$ cat src/rtl/fir_mac_filter.sv
// Time-multiplexed signed FIR filter: one shared MAC walks a circular delay line
// against run-time loadable coefficients. The output is rounded, scaled and saturated.
module fir_mac_filter #(
  parameter int ORDER    = 8,
  parameter int SAMPLE_W = 24,
  parameter int COEF_W   = 16,
  parameter int OUT_W    = 24,
  parameter int SHIFT    = 15,
  localparam int AW      = (ORDER > 1) ? $clog2(ORDER) : 1,
  localparam int ACC_W   = SAMPLE_W + COEF_W + $clog2(ORDER)
) (
  input  logic                       i_clk,
  input  logic                       i_rst,
  input  logic signed [SAMPLE_W-1:0] i_sample,
  input  logic                       i_valid,
  output logic                       o_ready,
  input  logic                       i_coef_we,
  input  logic [AW-1:0]              i_coef_addr,
  input  logic signed [COEF_W-1:0]   i_coef_data,
  output logic signed [OUT_W-1:0]    o_result,
  output logic                       o_valid,
  output logic                       o_sat
);

  localparam int PROD_W = SAMPLE_W + COEF_W;
  localparam logic [AW-1:0] LAST_TAP = AW'(ORDER - 1);
  localparam logic [AW:0]   ORDER_C  = (AW+1)'(ORDER);
  localparam logic [ACC_W:0] ONE     = {{ACC_W{1'b0}}, 1'b1};
  // Half an output LSB; collapses to zero when SHIFT is 0.
  localparam logic signed [ACC_W:0] RND = (ONE << SHIFT) >> 1;
  localparam logic signed [ACC_W:0] OUT_MAX = {{(ACC_W + 2 - OUT_W){1'b0}}, {(OUT_W - 1){1'b1}}};
  localparam logic signed [ACC_W:0] OUT_MIN = {{(ACC_W + 2 - OUT_W){1'b1}}, {(OUT_W - 1){1'b0}}};

  typedef enum logic [1:0] {IDLE, MAC, OUT} state_t;

  state_t                     state_reg;
  logic signed [SAMPLE_W-1:0] delay_reg [ORDER];
  logic signed [COEF_W-1:0]   coef_reg  [ORDER];
  logic [AW-1:0]              head_reg;
  logic [AW-1:0]              rd_ptr_reg;
  logic [AW-1:0]              tap_reg;
  logic signed [ACC_W-1:0]    acc_reg;

  logic                       accept;
  logic                       coef_wr;
  logic signed [SAMPLE_W-1:0] x_cur;
  logic signed [COEF_W-1:0]   h_cur;
  logic signed [PROD_W-1:0]   prod;
  logic signed [ACC_W-1:0]    prod_ext;
  logic signed [ACC_W:0]      rnd_sum;
  logic signed [ACC_W:0]      shifted;
  logic signed [OUT_W-1:0]    result_next;
  logic                       sat_next;

  assign accept  = (state_reg == IDLE) && i_valid;
  assign coef_wr = (state_reg == IDLE) && i_coef_we && ({1'b0, i_coef_addr} < ORDER_C);

  // Per-entry storage so every tap has exactly one writer and its own reset.
  for (genvar gi = 0; gi < ORDER; gi++) begin : g_tap
    always_ff @(posedge i_clk or posedge i_rst) begin
      if (i_rst) begin
        delay_reg[gi] <= '0;
      end else if (accept && (head_reg == AW'(gi))) begin
        delay_reg[gi] <= i_sample;
      end
    end

    always_ff @(posedge i_clk or posedge i_rst) begin
      if (i_rst) begin
        coef_reg[gi] <= '0;
      end else if (coef_wr && (i_coef_addr == AW'(gi))) begin
        coef_reg[gi] <= i_coef_data;
      end
    end
  end

  assign x_cur    = delay_reg[rd_ptr_reg];
  assign h_cur    = coef_reg[tap_reg];
  assign prod     = x_cur * h_cur;
  assign prod_ext = {{(ACC_W - PROD_W){prod[PROD_W-1]}}, prod};

  // One guard bit above the accumulator keeps the rounding add from wrapping.
  assign rnd_sum = {acc_reg[ACC_W-1], acc_reg} + RND;
  assign shifted = rnd_sum >>> SHIFT;

  always_comb begin
    sat_next    = 1'b0;
    result_next = shifted[OUT_W-1:0];
    if (shifted > OUT_MAX) begin
      sat_next    = 1'b1;
      result_next = OUT_MAX[OUT_W-1:0];
    end else if (shifted < OUT_MIN) begin
      sat_next    = 1'b1;
      result_next = OUT_MIN[OUT_W-1:0];
    end
  end

  always_ff @(posedge i_clk or posedge i_rst) begin
    if (i_rst) begin
      state_reg  <= IDLE;
      o_ready    <= 1'b1;
      o_result   <= '0;
      o_valid    <= 1'b0;
      o_sat      <= 1'b0;
      acc_reg    <= '0;
      head_reg   <= '0;
      rd_ptr_reg <= '0;
      tap_reg    <= '0;
    end else begin
      o_valid <= 1'b0;
      case (state_reg)
        IDLE: begin
          if (i_valid) begin
            acc_reg    <= '0;
            tap_reg    <= '0;
            rd_ptr_reg <= head_reg;
            o_ready    <= 1'b0;
            state_reg  <= MAC;
          end
        end
        MAC: begin
          acc_reg    <= acc_reg + prod_ext;
          // Walk backwards in time: x[n-k] sits at (head - k) mod ORDER.
          rd_ptr_reg <= (rd_ptr_reg == '0) ? LAST_TAP : rd_ptr_reg - 1'b1;
          if (tap_reg == LAST_TAP) begin
            head_reg  <= (head_reg == LAST_TAP) ? '0 : head_reg + 1'b1;
            state_reg <= OUT;
          end else begin
            tap_reg <= tap_reg + 1'b1;
          end
        end
        OUT: begin
          o_result  <= result_next;
          o_sat     <= sat_next;
          o_valid   <= 1'b1;
          o_ready   <= 1'b1;
          state_reg <= IDLE;
        end
        default: begin
          o_ready   <= 1'b1;
          state_reg <= IDLE;
        end
      endcase
    end
  end

endmodule

$ cat config.mk
export PLATFORM = ihp-sg13g2
export DESIGN_NAME = fir_mac_filter
export DESIGN_NICKNAME = d
export VERILOG_FILES = /design/src/rtl/fir_mac_filter.sv
export SDC_FILE = /design/constraint.sdc
export NUM_CORES = 2
export LEC_CHECK = 0
export ABC_AREA = 1
export BUFFER_PORTS_ARGS = -buffer_cell sg13g2_buf_4
export CAP_MARGIN = 25
export CORE_ASPECT_RATIO = 0.7
export CORE_MARGIN = 20
export CORE_UTILIZATION = 40
export DETAILED_ROUTE_END_ITERATION = 12
export GPL_ROUTABILITY_DRIVEN = 0
export SETUP_SLACK_MARGIN = 0.1
export SLEW_MARGIN = 20
export SYNTH_ARGS = -nofsm -noshare
export SYNTH_HDL_FRONTEND = slang
export SYNTH_SLANG_ARGS = --single-unit
$ cat constraint.sdc
create_clock -name i_clk -period 13.6 [get_ports i_clk]
set_clock_uncertainty 0.2 [all_clocks]
set_input_delay 2.72 -clock i_clk [delete_from_list [all_inputs] [get_ports i_clk]]
set_output_delay 2.72 -clock i_clk [all_outputs]
set_load 0.005 [all_outputs]
$ cat ihp-sg13g2_excerpts/config.mk
# Excerpt of ihp-sg13g2/config.mk
# A value set with ?= is a default, which the design's own settings replace.
export DONT_USE_CELLS += \
sg13g2_lgcp_1 \
sg13g2_sighold \
sg13g2_slgcp_1 \
sg13g2_dfrbp_2
export IO_PLACER_V ?= Metal2
export IO_PLACER_H ?= Metal3
export MIN_ROUTING_LAYER    ?= Metal2
export MAX_ROUTING_LAYER    ?= Metal5
$ cat ihp-sg13g2_excerpts/tech.lef
# Excerpt of ihp-sg13g2/lef/sg13g2_tech.lef
LAYER Metal2
  TYPE ROUTING ;
  DIRECTION VERTICAL ;
  PITCH 0.48 ;
  WIDTH 0.20 ;
END Metal2
LAYER Metal3
  TYPE ROUTING ;
  DIRECTION HORIZONTAL ;
  PITCH 0.42 ;
  WIDTH 0.20 ;
END Metal3
LAYER Metal4
  TYPE ROUTING ;
  DIRECTION VERTICAL ;
  PITCH 0.48 ;
  WIDTH 0.20 ;
END Metal4
LAYER Metal5
  TYPE ROUTING ;
  DIRECTION HORIZONTAL ;
  PITCH 0.42 ;
  WIDTH 0.20 ;
END Metal5
# Excerpt of ihp-sg13g2/lef/sg13g2_stdcell.lef
SITE CoreSite
  CLASS CORE ;
  SIZE 0.48 BY 3.78 ;
END CoreSite
$ cat ihp-sg13g2_excerpts/setRC.tcl
# Excerpt of ihp-sg13g2/setRC.tcl
# Resistance in kohm and capacitance in pF, per um of wire. Final timing uses extracted values instead.
set_layer_rc -layer Metal2 -resistance 2.53519E-03 -capacitance 1.69121E-04
set_layer_rc -layer Metal3 -resistance 1.54329E-03 -capacitance 1.82832E-04
set_layer_rc -layer Metal4 -resistance 6.31424E-04 -capacitance 1.66454E-04
set_layer_rc -layer Metal5 -resistance 6.84051E-04 -capacitance 8.57431E-05
set_wire_rc -signal -resistance 2.07259E-03 -capacitance 1.73072E-04
set_wire_rc -clock -resistance 2.48603E-03 -capacitance 1.44812E-04
$ cat ihp-sg13g2_excerpts/cells.lib
/* Excerpt of the cell library that the flow read, with its values unchanged. It holds, for a
   selection of cell families, the type with the most total area after synthesis. Some cells of the
   worst setup path after layout are included. Delay tables are given for some arcs of that path,
   cut to the rows and columns near its slews and loads. Everything else is left out. */
/* ihp-sg13g2/lib/sg13g2_stdcell_typ_1p20V_25C.lib */
library (sg13g2_stdcell_typ_1p20V_25C) {
  delay_model : table_lookup;
  capacitive_load_unit (1,pf);
  leakage_power_unit : "1pW";
  time_unit : "1ns";
  voltage_unit : "1V";
  input_threshold_pct_fall : 50;
  input_threshold_pct_rise : 50;
  nom_temperature : 25;
  nom_voltage : 1.2;
  output_threshold_pct_fall : 50;
  output_threshold_pct_rise : 50;
  slew_lower_threshold_pct_fall : 20;
  slew_lower_threshold_pct_rise : 20;
  slew_upper_threshold_pct_fall : 80;
  slew_upper_threshold_pct_rise : 80;
  operating_conditions (sg13g2_stdcell_typ_1p20V_25C) {
    process : 1;
    temperature : 25;
    voltage : 1.2;
  }
  lu_table_template (TIMING_DELAY_7x7ds1) {
    variable_1 : input_net_transition;
    variable_2 : total_output_net_capacitance;
  }
  cell (sg13g2_a21oi_1) {
    area : 9.072;
    pin (Y) {
      direction : "output";
      function : "!((A1*A2)+B1)";
      max_capacitance : 0.3;
      timing () {
        related_pin : "A1";
        timing_sense : negative_unate;
        timing_type : combinational;
        cell_fall (TIMING_DELAY_7x7ds1) {
          index_1 ("0.0966, 0.174");
          index_2 ("0.001, 0.0234");
          values ( \
            "0.0686326, 0.176287", \
            "0.0868663, 0.213236" \
          );
        }
      }
    }
    pin (A1) {
      direction : "input";
      capacitance : 0.00301392;
      rise_capacitance : 0.00298592;
      fall_capacitance : 0.00304192;
    }
    pin (A2) {
      direction : "input";
      capacitance : 0.00304949;
      rise_capacitance : 0.00309582;
      fall_capacitance : 0.00300316;
    }
    pin (B1) {
      direction : "input";
      capacitance : 0.00287829;
      rise_capacitance : 0.0029488;
      fall_capacitance : 0.00280779;
    }
  }
  cell (sg13g2_buf_1) {
    area : 7.2576;
    pin (X) {
      direction : "output";
      function : "A";
      max_capacitance : 0.3;
      timing () {
        related_pin : "A";
        timing_sense : positive_unate;
        timing_type : combinational;
        cell_rise (TIMING_DELAY_7x7ds1) {
          index_1 ("0.0186, 0.0966, 0.174");
          index_2 ("0.0234, 0.039");
          values ( \
            "0.115315, 0.158891", \
            "0.149228, 0.192875", \
            "0.170779, 0.214343" \
          );
        }
      }
    }
    pin (A) {
      direction : "input";
      capacitance : 0.00226339;
      rise_capacitance : 0.00229273;
      fall_capacitance : 0.00223405;
    }
  }
  cell (sg13g2_dfrbpq_1) {
    area : 48.9888;
    cell_leakage_power : 510.516;
    pin (Q) {
      direction : "output";
      function : "IQ";
      max_capacitance : 0.3;
      timing () {
        related_pin : "CLK";
        timing_sense : non_unate;
        timing_type : rising_edge;
        cell_fall (TIMING_DELAY_7x7ds1) {
          index_1 ("0.0186, 0.0966, 0.174");
          index_2 ("0.0234, 0.039");
          values ( \
            "0.209118, 0.243731", \
            "0.246853, 0.281603", \
            "0.272107, 0.306819" \
          );
        }
      }
    }
    pin (CLK) {
      direction : "input";
      capacitance : 0.00276968;
      rise_capacitance : 0.00296935;
      fall_capacitance : 0.00253673;
    }
    pin (D) {
      direction : "input";
      capacitance : 0.00141962;
      rise_capacitance : 0.00140953;
      fall_capacitance : 0.00142972;
    }
    pin (RESET_B) {
      direction : "input";
      capacitance : 0.00508666;
      rise_capacitance : 0.00509659;
      fall_capacitance : 0.00507838;
    }
    ff (IQ,IQN) {
      clear : "RESET_B'";
      clocked_on : "CLK";
      next_state : "D";
    }
  }
  cell (sg13g2_inv_8) {
    area : 18.144;
    pin (Y) {
      direction : "output";
      function : "!(A)";
      max_capacitance : 2.4;
      timing () {
        related_pin : "A";
        timing_sense : negative_unate;
        timing_type : combinational;
        cell_rise (TIMING_DELAY_7x7ds1) {
          index_1 ("0.0966, 0.174");
          index_2 ("0.001, 0.1872");
          values ( \
            "0.0300496, 0.127015", \
            "0.0366033, 0.160663" \
          );
        }
      }
    }
    pin (A) {
      direction : "input";
      capacitance : 0.0224507;
      rise_capacitance : 0.0228521;
      fall_capacitance : 0.0220493;
    }
  }
  cell (sg13g2_nand2_1) {
    area : 7.2576;
    cell_leakage_power : 81.2456;
    pin (Y) {
      direction : "output";
      function : "!(A*B)";
      max_capacitance : 0.3;
    }
    pin (A) {
      direction : "input";
      capacitance : 0.00288593;
      rise_capacitance : 0.00292764;
      fall_capacitance : 0.00284422;
    }
    pin (B) {
      direction : "input";
      capacitance : 0.00297812;
      rise_capacitance : 0.00309603;
      fall_capacitance : 0.0028602;
    }
  }
  cell (sg13g2_nand2_2) {
    area : 10.8864;
    pin (Y) {
      direction : "output";
      function : "!(A*B)";
      max_capacitance : 0.6;
      timing () {
        related_pin : "A";
        timing_sense : negative_unate;
        timing_type : combinational;
        cell_fall (TIMING_DELAY_7x7ds1) {
          index_1 ("0.0186, 0.0966");
          index_2 ("0.001, 0.0468");
          values ( \
            "0.027759, 0.128487", \
            "0.0486642, 0.169885" \
          );
        }
      }
    }
    pin (A) {
      direction : "input";
      capacitance : 0.00559162;
      rise_capacitance : 0.00568422;
      fall_capacitance : 0.00549903;
    }
    pin (B) {
      direction : "input";
      capacitance : 0.00571313;
      rise_capacitance : 0.00595231;
      fall_capacitance : 0.00547395;
    }
  }
  cell (sg13g2_o21ai_1) {
    area : 9.072;
    cell_leakage_power : 126.64;
    pin (Y) {
      direction : "output";
      function : "!((A1+A2)*B1)";
      max_capacitance : 0.3;
      timing () {
        related_pin : "A2";
        timing_sense : negative_unate;
        timing_type : combinational;
        cell_rise (TIMING_DELAY_7x7ds1) {
          index_1 ("0.0186, 0.0966, 0.174");
          index_2 ("0.0648, 0.108");
          values ( \
            "0.501108, 0.797254", \
            "0.537206, 0.834034", \
            "0.572486, 0.869307" \
          );
        }
      }
    }
    pin (A1) {
      direction : "input";
      capacitance : 0.00337155;
      rise_capacitance : 0.00346418;
      fall_capacitance : 0.00327892;
    }
    pin (A2) {
      direction : "input";
      capacitance : 0.0033406;
      rise_capacitance : 0.00352754;
      fall_capacitance : 0.00315366;
    }
    pin (B1) {
      direction : "input";
      capacitance : 0.00320963;
      rise_capacitance : 0.00329962;
      fall_capacitance : 0.00311964;
    }
  }
  cell (sg13g2_xnor2_1) {
    area : 14.5152;
    cell_leakage_power : 194.767;
    pin (Y) {
      direction : "output";
      function : "!(A^B)";
      max_capacitance : 0.3;
    }
    pin (A) {
      direction : "input";
      capacitance : 0.00562179;
      rise_capacitance : 0.00565498;
      fall_capacitance : 0.0055886;
    }
    pin (B) {
      direction : "input";
      capacitance : 0.00508831;
      rise_capacitance : 0.00510961;
      fall_capacitance : 0.00506701;
    }
  }
}
## The excerpt's cells in the synthesized netlist

Instances and area:

| cell | count | total area (µm²) |
|---|---|---|
| dfrbpq_1 | 401 | 19644.5 |
| nand2_1 | 1032 | 7489.8 |
| xnor2_1 | 464 | 6735.1 |
| o21ai_1 | 570 | 5171.0 |
| a21oi_1 | 347 | 3148.0 |
| buf_1 | 142 | 1030.6 |
| nand2_2 | 59 | 642.3 |
| inv_8 | 1 | 18.1 |
| types not in the excerpt (25) | 2443 | 23650.6 |
| all cells | 5459 | 67530.1 |

## Worst setup path after layout, arc by arc

With extracted wires. A load is pins plus wire; the timer also models wire resistance, so a delay can differ from the table's value at that load.

- Kind: flip-flop to flip-flop
- Launch clock arrival: 0.2977 ns

Arc by arc:

| cell | pins | edges | input wire delay (ns) | input slew (ns) | output load (pF) | cell delay (ns) |
|---|---|---|---|---|---|---|
| dfrbpq_1 | CLK to Q | rise to fall | 0.0000 | 0.0239 | 0.0312 | 0.2288 |
| inv_8 | A to Y | fall to rise | 0.0003 | 0.1010 | 0.0234 | 0.0422 |
| buf_1 | A to X | rise to rise | 0.0004 | 0.0330 | 0.0327 | 0.1474 |
| buf_1 | A to X | rise to rise | 0.0004 | 0.1389 | 0.0331 | 0.1878 |
| buf_1 | A to X | rise to rise | 0.0009 | 0.1410 | 0.0351 | 0.1942 |
| buf_1 | A to X | rise to rise | 0.0005 | 0.1490 | 0.0352 | 0.1965 |
| buf_1 | A to X | rise to rise | 0.0006 | 0.1495 | 0.0264 | 0.1724 |
| a21oi_1 | A1 to Y | rise to fall | 0.0002 | 0.1143 | 0.0036 | 0.0855 |
| o21ai_1 | B1 to Y | fall to rise | 0.0000 | 0.0567 | 0.0057 | 0.0560 |
| o21ai_1 | B1 to Y | rise to fall | 0.0001 | 0.0972 | 0.0044 | 0.0688 |
| o21ai_1 | A2 to Y | fall to rise | 0.0001 | 0.0503 | 0.0926 | 0.7009 |
| inv_4 | A to Y | rise to fall | 0.0071 | 0.9173 | 0.0116 | 0.0999 |
| [... 19 more ...] | n/a | n/a | n/a | n/a | n/a | n/a |
| a221oi_1 | A1 to Y | rise to fall | 0.0001 | 0.0995 | 0.0065 | 0.1146 |
| nand2_2 | B to Y | fall to rise | 0.0000 | 0.0939 | 0.0348 | 0.1093 |
| nand2_2 | A to Y | rise to fall | 0.0013 | 0.0930 | 0.0080 | 0.0661 |
| nand2_2 | A to Y | fall to rise | 0.0001 | 0.0480 | 0.0168 | 0.0533 |
| nand2_2 | A to Y | rise to fall | 0.0002 | 0.0582 | 0.0065 | 0.0516 |
| nand2_2 | A to Y | fall to rise | 0.0001 | 0.0379 | 0.0136 | 0.0448 |
| nand2_2 | A to Y | rise to fall | 0.0001 | 0.0465 | 0.0160 | 0.0706 |
| nand2_2 | A to Y | fall to rise | 0.0003 | 0.0627 | 0.0108 | 0.0480 |
| nand2_2 | A to Y | rise to fall | 0.0001 | 0.0387 | 0.0116 | 0.0576 |
| nand3_1 | A to Y | fall to rise | 0.0001 | 0.0502 | 0.0035 | 0.0431 |
| nand3_1 | B to Y | rise to fall | 0.0000 | 0.0443 | 0.0065 | 0.0958 |
| nand2_2 | A to Y | fall to rise | 0.0000 | 0.0846 | 0.0021 | 0.0382 |

- Arrival time: 6.1130 ns
- Data required time: 13.5850 ns
- Path slack: 7.4719 ns

==> impl_metrics.json <==
{
  "holdCritPathClass": "flop to flop",
  "tapCellCount": 0,
  "grt_usage_pct": 8.886,
  "n_fill_cell": 10660,
  "yosysTopAreaCell": "dfrbpq_1",
  "synth_area_leaders": "dfrbpq_1 (29%), nand2_1 (11%), xnor2_1 (10%)",
  "slowest_stage": "o21ai_1",
  "drv_fanout": 0,
  "post-route-period-util_pct": 45.06,
  "outcome": "completed",
  "r2r_cells": 42,
  "first_pass_iters": 5,
  "grt_pass1_vias": 34580,
  "viasPerCell": 5.990,
  "post-synth-top-area-fraction_pct": 29.09,
  "r2r-end": "acc_reg[42]$_DFFE_PP0P_",
  "hpwl_um": 116400,
  "post_cts_resized": 0,
  "period_needed_ns": 6.128,
  "clkSinkCount": 401,
  "wl_metal3_um": 73930,
  "critPathMaxStageDelay_ns": 0.70,
  "startpoint_type": "flop",
  "timing_worst_setup_path_type": "flop to flop",
  "grt_max_degree": 9,
  "final_hold_viol_count": 0,
  "metal4_wirelength_um": 2712,
  "antenna_found_initial": 0,
  "largest_reg_flops": 192,
  "hold_depth": 2,
  "initial_core_util_pct": 40.47,
  "vias": 33960,
  "arrival_ns": 6.11,
  "r2r_setup_slack_ns": 7.47,
  "tightestPinTransition_ns": 0.9951,
  "maxUsedRoutingLayer": "Metal5",
  "synthCells": 5459,
  "overflow": 0,
  "layout.nets": 5710,
  "rsz0062_at_grt": "false",
  "antenna_cells": 0,
  "synth_nets": 5506,
  "ys_types": 33,
  "regArea_um2": 19640,
  "grt_pass1_wl_um": 221800,
  "netlist_area_um2": 67530,
  "cts_tree": "built",
  "die_h_um": 383.8,
  "crit_required_ns": 13.58,
  "final_max_slew_viol_count": 0,
  "insertion_delay_ns": 0.32,
  "clk_pin_slew_ns": 0.03,
  "area_growth_pct": 4.339,
  "multi_input_area_um2": 41510,
  "dp_cells": 5601,
  "avgRoutedWirePerCell_um": 25.12,
  "cap_violations": 0,
  "core_um2": 166900,
  "drt_iter0_markers": 1327,
  "holdCritStartpoint": "delay_reg[140]$_DFFE_PP0P_",
  "io_pins": 74,
  "cts_inserted_buffers": 60,
  "instances_no_fill": 5669,
  "num_rows": 90,
  "fp.dieW_um": 531.1,
  "port_buffers": 73,
  "relSlewSlack_pct": 60.31,
  "finalSetupViolations": 0,
  "ctsLongestPathBuffers": 3,
  "r2r-start": "rd_ptr_reg[2]$_DFFE_PP0P_",
  "hold_buffers": 0,
  "path_max_fanout": 8,
  "syn_area_per_cell_um2": 12.37,
  "max_freq_mhz": 163.2,
  "yosys_warnings": 1,
  "cts-root-buf": "buf_16",
  "route.detailed.drc": 0,
  "hold_end": "delay_reg[140]$_DFFE_PP0P_",
  "critPathCaptureType": "flop",
  "wl_metal2_um": 65440,
  "tns_ns": 0,
  "ant_nets": 0,
  "drt-total-wl_um": 142400,
  "die_area_um2": 203800,
  "synth_seq_area_share_pct": 29.09,
  "drive_gt1_share_pct": 4.198,
  "ctsHtreeMaxLevel": 3,
  "postCtsSetupBuffers": 0,
  "ys_ff_latch": 401,
  "crit_top_cell": "nand2_2"
}
## metal layers
metal   GRT usage [%]  up-vias
Metal5        0.05631        -
Metal4       0.004039       18
Metal3          17.21      468
Metal2          18.27    15530
Metal1              -    17940
## per-stage QoR
step	util (%)	hold slack (ns)	worst slack, ns	instance area (um^2)
5_1_grt	42.22	0.09684	6.915	70460
3_3_place_gp	40.42	0.07446	7.672	67460
3_5_place_dp	40.42	0.07887	7.560	67460
4_1_cts	42.22	0.08740	7.572	70460
2_1_floorplan	-	0.06455	3.727	67530
6_report	42.22	0.08444	7.472	70460
## placed cells by master, fill, tap and decap left out, types with 5 or more instances in the layout
master	n
a21o_1	91
a21oi_1	347
a22oi_1	50
and2_1	79
buf_1	343
buf_16	66
buf_4	73
dfrbpq_1	401
inv_1	457
inv_2	21
inv_4	7
mux2_1	7
nand2_1	1032
nand2_2	59
nand2b_1	219
nand3_1	209
nand3b_1	25
nor2_1	532
nor2_2	5
nor2b_1	181
nor3_1	33
o21ai_1	570
xnor2_1	464
xor2_1	382
## layout make-up
class                      count  area share [%]
inverter                     485           3.914
clock buffer                  66           4.249
sequential                   401           27.88
timing repair buffer         416           5.037
clock inverter                 2         0.01545
multi-input combinational   4299           58.91
## worst max-delay path by stage
| stage | end | from |
|---|---|---|
| floorplan | acc_reg[0]$_DFFE_PP0P_ | i_rst |
| global placement | acc_reg[42]$_DFFE_PP0P_ | tap_reg[2]$_DFFE_PP0P_ |
| detailed placement | acc_reg[42]$_DFFE_PP0P_ | rd_ptr_reg[2]$_DFFE_PP0P_ |
| CTS | acc_reg[42]$_DFFE_PP0P_ | rd_ptr_reg[2]$_DFFE_PP0P_ |
| global route | acc_reg[39]$_DFFE_PP0P_ | tap_reg[2]$_DFFE_PP0P_ |
| finish | acc_reg[42]$_DFFE_PP0P_ | rd_ptr_reg[2]$_DFFE_PP0P_ |
## cells in the mapped netlist (all sizes together)
cell type / number
a221oi: 4
xor2: 382
or2: 4
nand2: 1091
nand3b: 25
nor3: 33
o21ai: 570
a21oi: 347
and3: 1
dfrbpq: 401
a22oi: 50
nand2b: 221
nand3: 209
buf: 274
nor2b: 184
inv: 485
mux2: 7
nor2: 537
a21o: 91
and2: 79
xnor2: 464
## kinds of logic after synthesis
| group | share of synthesized area, % |
|---|---|
| buf+inv | 9.449 |
| xor+xnor | 18.18 |
| mux | 0.1881 |
| compound gates | 14.92 |
| simple gates | 28.17 |
| flops | 29.09 |
## worst max-delay path: cells and delay by family (launching register included)
kind | cells | cell delay (ns)
flops | 1 | 0.23
compound gates | 5 | 1.03
xor+xnor | 12 | 1.86
buf+inv | 9 | 1.33
simple gates | 16 | 1.37
Power is not shown: default switching activity piles up to over one toggle a cycle in this logic, so the estimate is an artifact.
